File: src/rtl/alu_sequencer.sv
// Shared integer ALU sequencer: one-cycle logic/arith ops, bit-serial shifts.
// Valid/ready on both the issue side and the writeback side.
package alu_pkg;
  typedef enum logic [3:0] {
    OP_ADD = 4'd0,
    OP_SUB = 4'd1,
    OP_AND = 4'd2,
    OP_OR  = 4'd3,
    OP_XOR = 4'd4,
    OP_SLT = 4'd5,
    OP_SLL = 4'd6,
    OP_SRL = 4'd7,
    OP_SRA = 4'd8
  } alu_ops_t;
endpackage

module alu_sequencer
  import alu_pkg::*;
#(
  parameter int XLEN = 32
) (
  input  logic            clk,
  input  logic            rst_n,
  input  logic            flush,
  input  logic            req_valid,
  output logic            req_ready,
  input  logic [3:0]      req_op,
  input  logic [XLEN-1:0] req_a,
  input  logic [XLEN-1:0] req_b,
  output logic            rsp_valid,
  input  logic            rsp_ready,
  output logic [XLEN-1:0] rsp_result,
  output logic            rsp_zero,
  output logic            rsp_illegal,
  output logic            busy
);

  localparam int SHW = $clog2(XLEN);

  typedef enum logic [1:0] {
    IDLE,
    SHIFT,
    DONE
  } state_t;

  state_t          state;
  alu_ops_t        sh_op;
  logic [XLEN-1:0] acc;
  logic [SHW-1:0]  cnt;

  logic            accept;
  logic [SHW-1:0]  shamt;
  logic [XLEN-1:0] alu_res;
  logic            is_shift;
  logic            is_illegal;
  logic            slt;
  logic [XLEN-1:0] acc_next;

  assign shamt = req_b[SHW-1:0];
  assign slt   = $signed(req_a) < $signed(req_b);

  assign req_ready = !flush &&
    (state == IDLE || (state == DONE && rsp_ready));
  assign accept = req_valid && req_ready;
  assign busy   = (state != IDLE);

  always_comb begin
    alu_res    = '0;
    is_shift   = 1'b0;
    is_illegal = 1'b0;
    case (req_op)
      OP_ADD: alu_res = req_a + req_b;
      OP_SUB: alu_res = req_a - req_b;
      OP_AND: alu_res = req_a & req_b;
      OP_OR:  alu_res = req_a | req_b;
      OP_XOR: alu_res = req_a ^ req_b;
      OP_SLT: alu_res = {{(XLEN-1){1'b0}}, slt};
      OP_SLL, OP_SRL, OP_SRA: begin
        // shamt==0 completes immediately with a
        alu_res  = req_a;
        is_shift = 1'b1;
      end
      default: is_illegal = 1'b1;
    endcase
  end

  always_comb begin
    acc_next = acc;
    case (sh_op)
      OP_SLL:  acc_next = {acc[XLEN-2:0], 1'b0};
      OP_SRL:  acc_next = {1'b0, acc[XLEN-1:1]};
      default: acc_next = {acc[XLEN-1], acc[XLEN-1:1]};
    endcase
  end

  always_ff @(posedge clk or negedge rst_n) begin
    if (!rst_n) begin
      state       <= IDLE;
      sh_op       <= OP_SLL;
      acc         <= '0;
      cnt         <= '0;
      rsp_valid   <= 1'b0;
      rsp_result  <= '0;
      rsp_zero    <= 1'b0;
      rsp_illegal <= 1'b0;
    end else if (flush) begin
      state     <= IDLE;
      rsp_valid <= 1'b0;
    end else if (accept) begin
      if (is_shift && shamt != '0) begin
        state     <= SHIFT;
        sh_op     <= alu_ops_t'(req_op);
        acc       <= req_a;
        cnt       <= shamt;
        rsp_valid <= 1'b0;
      end else begin
        state       <= DONE;
        rsp_valid   <= 1'b1;
        rsp_result  <= alu_res;
        rsp_zero    <= (alu_res == '0);
        rsp_illegal <= is_illegal;
      end
    end else begin
      case (state)
        SHIFT: begin
          acc <= acc_next;
          cnt <= cnt - 1'b1;
          if (cnt == SHW'(1)) begin
            state       <= DONE;
            rsp_valid   <= 1'b1;
            rsp_result  <= acc_next;
            rsp_zero    <= (acc_next == '0);
            rsp_illegal <= 1'b0;
          end
        end
        DONE: begin
          if (rsp_ready) begin
            state     <= IDLE;
            rsp_valid <= 1'b0;
          end
        end
        default: ;
      endcase
    end
  end

endmodule

File: config.mk
export PLATFORM = asap7
export DESIGN_NAME = alu_sequencer
export DESIGN_NICKNAME = d
export VERILOG_FILES = /design/src/rtl/alu_sequencer.sv
export SDC_FILE = /design/constraint.sdc
export NUM_CORES = 1
export LEC_CHECK = 0
export BUFFER_PORTS_ARGS = -buffer_cell BUFx2_ASAP7_75t_R
export CORE_MARGIN = 1
export CORE_UTILIZATION = 64
export CORNER = WC
export DETAILED_ROUTE_END_ITERATION = 16
export PLACE_DENSITY = 0.92
export SLEW_MARGIN = 20
export SYNTH_ARGS = -nofsm -noshare
export SYNTH_HDL_FRONTEND = slang
export SYNTH_SLANG_ARGS = --single-unit
File: constraint.sdc
# times in ps, capacitances in fF
create_clock -name clk -period 2080 [get_ports clk]
set_input_delay 208 -clock clk [delete_from_list [all_inputs] [get_ports clk]]
set_output_delay 208 -clock clk [all_outputs]
set_load 2 [all_outputs]
== Yosys cells after proc, flatten, opt, wreduce, memory -nomap -nowiden ==
Cells that the tools add are included.
Storage, ports and cells
  register bits after elaboration: 78
  input port bits: 73
  output and inout bits: 37
  word-level logic and storage cells: 88
Operators by class
  $add $sub $neg: 3
  magnitude comparators: 1
  eq/ne operators: 17
  mux-type cells: 34
  bitwise operators: 4
  reduce and logical (&&, ||, !) cells: 21
Operators with widths (count)
  two-way mux 32 bit: 7
  case mux 32 bit (7 select lines): 1
  zero test 32 bit: 2
  case mux 32 bit (2 select lines): 1
  adder 32 bit: 1
  AND 32 bit: 1
  < comparator 32 bit: 1
  bitwise OR 32 bit: 1
  subtractor 32 bit: 1
  XOR 32 bit: 1
  == test 4 x 3 -> 1 bit, second input constant: 6
  two-way mux 1 bit: 15
  two-way mux 5 bit: 3
  two-way mux 2 bit: 5
  AND reduction 3 bit: 3
  OR reduction 9 bit: 1
  == test 4 x 2 -> 1 bit, second input constant: 2
  != test 4 bit, second input constant: 2
  nonzero test 2 bit: 3
  == test 5 x 1 -> 1 bit, second input constant: 1
  nonzero test 5 bit: 1
  subtractor 5 x 1 -> 5 bit, second input constant: 1
  == test 4 x 1 -> 1 bit, second input constant: 1
  == test 4 bit, second input constant: 1
  15 further kinds: 18

== Depth between registers and ports, before layout ==
  depth in word-level cells: 7
  depth in mapped cells: 21
  gate-level depth less buffers: 20

== Least setup slack after synthesis ==
No wires, ideal clock.
  path type: input to register
  start point: in req_a[10]
  end point: reg rsp_zero
  setup time: 34.4 ps
  arrival time: 1155.6 ps
  data required time: 2045.6 ps
  path slack: 890.0 ps
  stages: 21
  buffers on the path: 1
  path through: BUFx6f XOR2x2 OR2x2 OR2x2 OA211x2 AOI211x1 AOI221x1 OA21x2 MAJx2 MAJx2 MAJx2 FAx1 OR5x1 AND4x1 OA211x2 AND3x1 AND4x1 AND5x1 AND3x1 AND5x1 AO31x2
On the way
  cells in the longest elaborated chain, start to end: 5
  elaborated cells between the ends (all ways): 10
  those cells by class: add/sub: 2; order compare: 1; mux: 3; bitwise: 3; reduce/logical: 1
Ends and longest elaborated chain
  start, declared: line 28  | input logic [XLEN-1:0] req_a,
  subtractor 32 bit (tied with other cells): line 73  | OP_SUB: alu_res = req_a - req_b;
  case mux 32 bit (7 select lines) *: line 71  | case (req_op)
  zero test 32 bit *: line 120  | rsp_zero <= (alu_res == '0);
  two-way mux 1 bit *: line 110  | if (is_shift && shamt != '0) begin
  two-way mux 1 bit *: line 109  | end else if (accept) begin
  end signal, assigned: line 120
  end signal, assigned: line 132  | rsp_zero <= (acc_next == '0);
  end, declared: line 33  | output logic rsp_zero,
Mark *: on every way between the ends. The rest lies on a longest branch, timed or not. The select of a mux whose other input is x is not followed.
A chain may end at the register's enable or synchronous reset.

== Worst setup path after layout ==
  start point: in req_a[9]
  end point: reg rsp_zero
The elaborated chain is that of the path after synthesis.

==> run metrics <==
flip-flop and latch count after synthesis just under 80; via total after detailed routing about 16000; multi-input logic area 126.1 um2; Final Net Count 1660; Max FO, Critical Path 11; Total Wirelength 4621 um; hold_buf cts 0; maximum clock rate 842.5 MHz; DRC violation count after routing 0; hold crit path type register to register; FF/Latch Area about 29 um2; setup repair after global routing missed its margin no; final weighted congestion of routability-driven global placement 0.6745; GRT Residual Overflow 0; setup bufs post-CTS 0; proportion of layout cells with a drive suffix above 1 0.3776; maximum number of pins on one net before global-route repair 56; Detailed Place HPWL 3584 um; number of standard cells after synthesis around 1500; Primary FF master, synth DFFASRHQNx1_ASAP7_75t_R; via count of the first global-routing pass approximately 14000; final hold violation count 0; Critical Path Start Type input pin; cell leakage power between 1.5 and 2 uW; number of max-slew violations in the final report 0; deepest clock path buffer count 2; Crit. End Element register; total of max-cap violations 0; drt wl/cell 2.704 um; Slowest cell on crit path AOI221x1_ASAP7_75t_R; post-route worst hold slack 81.38 ps; number of levels the H-tree was split into 3; number of gates resized after CTS 0; number of unique standard cell types used by synthesis 45; wire length of the first global-routing pass between 7000 and 8000 um; Net Sw Power 86.90 uW; final cycle utilization of the critical path 0.5707; Power Density between 1000 and 1500 nW/um2; combinational share of power 0.571; Cell Area, Synth between 150 and 200 um2; signal arrival time at the worst endpoint between 1000 and 1500 ps; async set-reset flop share out of synthesis 1.000; number of antenna cells inserted 0; post-route setup TNS 0 ps; clock root buffer master BUFx4_ASAP7_75t_R; Buffers on Ports about 110; overall routing resource usage 0.1605; Reg power frac 0.325; sink count of the clock tree a little under 80; Cell Int Power 121.5 uW; TritonCTS buffer count 9; proportion of power drawn by the clock network 0.104; area enclosed by the die boundary 335.1 um2; proportion of synthesized chip area in sequential cells 0.1715; min cycle time layout between 1000 and 1500 ps; Fill cells between 1000 and 1500; worst max-slew margin expressed relative to the limit 0.2115; Via-to-Cell Ratio around 9.1; number of top-level design ports 110; final count of negative-setup-slack endpoints 0; router iterations before antenna repair 4; x dimension of the die between 15 and 20 um; transition at the pin with the smallest max-transition slack approximately 250 ps; maximum single-stage delay on the critical path 74 ps; count of nets left with antenna violations after detail routing 0; cell repeated most along the worst path MAJx2_ASAP7_75t_R; area grow syn2layout 5.585%; Core Footprint approximately 260 um2; fraction of power spent switching nets 0.4134; run status completed; critical path start-end classification input pin to register; critical path cell sequence BUFx2, XOR2x2, OR2x2, OR2x2, OA211x2, AOI211x1, AOI221x1, OA21x2, MAJx2, MAJx2, MAJx2, FAx1, OR5x1, AND4x1, OA211x2, AND3x1, AND4x1, AND5x1, AND3x1, AND5x1, AO31x2; Warnings, synthesis 1; Syn Area/Cell between 0.1 and 0.15 um2; clock insertion delay at the later pin of the skew report about 95 ps; Placement Rows 60; Vert. Die Dim between 15 and 20 um; clock tree from TritonCTS done; largest voltage drop on the vdd net just over 0.0009 V; clock transition at the register clock pins on the worst setup and hold paths after CTS ~35 ps; worst clock skew ~8.4 ps; Worst Path Required around 2100 ps; initial core utilization 0.6463; DR iter-0 viols 498
[layer usage]
| layer | vias up | GRT usage | wire, um |
|---|---|---|---|
| M1 | 5513 | - | - |
| M2 | 8026 | 0.3491 | 1251 |
| M3 | 1742 | 0.3311 | 2252 |
| M4 | 260 | 0.05223 | 880 |
| M5 | 4 | 0.05050 | 236 |
| M6 | 0 | 0 | 0 |
| M7 | - | 0 | 0 |
[power groups by stage]
| stage | logic, uW | registers [uW] | clock network (uW) |
|---|---|---|---|
| floorplan | 98.3 | 66.8 | 0 |
| global placement | 116 | 68.6 | 0 |
| detailed placement | 118 | 68.9 | 0 |
| CTS | 118 | 68.1 | 21.7 |
| global route | 124 | 69.2 | 22.7 |
| finish | 120 | 68.3 | 21.9 |
[cells in the mapped netlist, types with 26 or more instances]
cell type	instances	share of area
NOR2x1_ASAP7_75t_R	50	0.026
MAJx2_ASAP7_75t_R	56	0.043
AO32x1_ASAP7_75t_R	26	0.018
NAND2x1_ASAP7_75t_R	79	0.041
OR2x2_ASAP7_75t_R	44	0.023
OA21x2_ASAP7_75t_R	74	0.044
BUFx2_ASAP7_75t_R	106	0.045
OR3x1_ASAP7_75t_R	33	0.017
AOI21x1_ASAP7_75t_R	59	0.040
AND2x2_ASAP7_75t_R	108	0.056
OA211x2_ASAP7_75t_R	73	0.050
INVx1_ASAP7_75t_R	140	0.036
AND3x1_ASAP7_75t_R	89	0.046
AO221x1_ASAP7_75t_R	28	0.024
AO21x1_ASAP7_75t_R	187	0.096
AND4x1_ASAP7_75t_R	27	0.016
DFFASRHQNx1_ASAP7_75t_R	77	0.17
OAI21x1_ASAP7_75t_R	28	0.019
XOR2x2_ASAP7_75t_R	33	0.031
[layout by cell type (no fill, tap or decap), types with 4 or more instances in the layout]
cell type                netlist  final
AOI22x1_ASAP7_75t_R           15     15
OA31x2_ASAP7_75t_R             7      7
AO222x2_ASAP7_75t_R            5      5
AO21x1_ASAP7_75t_R           187    187
NAND2x1_ASAP7_75t_R           79     79
AND2x2_ASAP7_75t_R           108    108
DFFASRHQNx1_ASAP7_75t_R       77     77
OA222x2_ASAP7_75t_R            5      5
AO221x1_ASAP7_75t_R           28     28
AO31x2_ASAP7_75t_R            15     15
AND3x1_ASAP7_75t_R            89     89
AO211x2_ASAP7_75t_R            7      7
XNOR2x2_ASAP7_75t_R           14     14
AOI211x1_ASAP7_75t_R          18     18
BUFx2_ASAP7_75t_R            106    124
OR5x1_ASAP7_75t_R              4      4
BUFx4_ASAP7_75t_R              0      9
INVx1_ASAP7_75t_R            140    140
AOI221x1_ASAP7_75t_R           9      9
OR4x1_ASAP7_75t_R              9      9
OA211x2_ASAP7_75t_R           73     73
OA21x2_ASAP7_75t_R            74     74
AOI21x1_ASAP7_75t_R           59     59
AO22x1_ASAP7_75t_R            16     16
AND5x1_ASAP7_75t_R             8      8
OR3x1_ASAP7_75t_R             33     33
AO32x1_ASAP7_75t_R            26     26
OAI21x1_ASAP7_75t_R           28     28
XOR2x2_ASAP7_75t_R            33     33
MAJx2_ASAP7_75t_R             56     56
BUFx3_ASAP7_75t_R              3      6
NOR2x1_ASAP7_75t_R            50     50
AND4x2_ASAP7_75t_R             4      4
AND4x1_ASAP7_75t_R            27     27
OR2x2_ASAP7_75t_R             44     44
TIEHIx1_ASAP7_75t_R            1     77
[cells by family after synthesis]
kind of cell,Yosys count,share of synthesized area
AO/OA/AOI/OAI,581,0.4046
AND/OR/NAND/NOR,462,0.2455
buffers and inverters,254,0.08704
flip-flops,77,0.1715
adder cells (fa/ha/maj),59,0.04677
XOR/XNOR,47,0.04429
other,1,0.0002570
[layout make-up]
| class | instances | share of cell area |
|---|---|---|
| Multi-Input combinational cell | 1149 | 0.7020 |
| Sequential cell | 77 | 0.1624 |
| Inverter | 140 | 0.03408 |
| Tap cell | 120 | 0.01947 |
| Tie cell | 77 | 0.01874 |
| Clock buffer | 13 | 0.008032 |
| Timing Repair Buffer | 130 | 0.05404 |
| Clock inverter | 3 | 0.001217 |
[sequential cells by signal (all words and copies together), names as in the netlist]
register	count
rsp_illegal	1
rsp_result	32
rsp_zero	1
state	1
cnt	5
sh_op	4
acc	32
rsp_valid	1
[per-stage QoR]
step	cells	setup slack [ps]	power (uW)	instance area [um2]	util
2_1_floorplan	1557	890.0	165.2	173.5	-
3_5_place_dp	1691	809.4	186.8	177.7	0.6750
4_1_cts	1707	906.6	207.9	179.4	0.6813
5_1_grt	1709	875.6	216.3	179.7	0.6824
3_3_place_gp	1691	822.4	184.7	177.7	0.6750
6_report	1709	893.0	210.2	179.7	0.6824
[path summary, 6_finish.rpt]
path,cells past startpoint,from,end,slack (ps)
worst max-delay path,21,req_a[9],rsp_zero$_DFFE_PN0P_,893
worst min-delay path,1,rsp_result[0]$_DFFE_PN0P_,rsp_result[0]$_DFFE_PN0P_,81
worst max register to register,8,rsp_valid$_DFFE_PN0P_,rsp_result[29]$_DFFE_PN0P_,1222
worst min register to register,1,rsp_result[0]$_DFFE_PN0P_,rsp_result[0]$_DFFE_PN0P_,81
max in group asynchronous,2,rst_n,sh_op[1]$_DFFE_PN1P_,1730
min in group asynchronous,1,rst_n,rsp_result[2]$_DFFE_PN0P_,136
[critical path: cells and delay by family]
family,cells,cell delay (ps)
fa+ha+maj,4,164
buf+inv,1,49
xor+xnor,1,68
compound gates,6,326
simple gates,9,429
No activity file was read; power rests on OpenSTA's default activity.
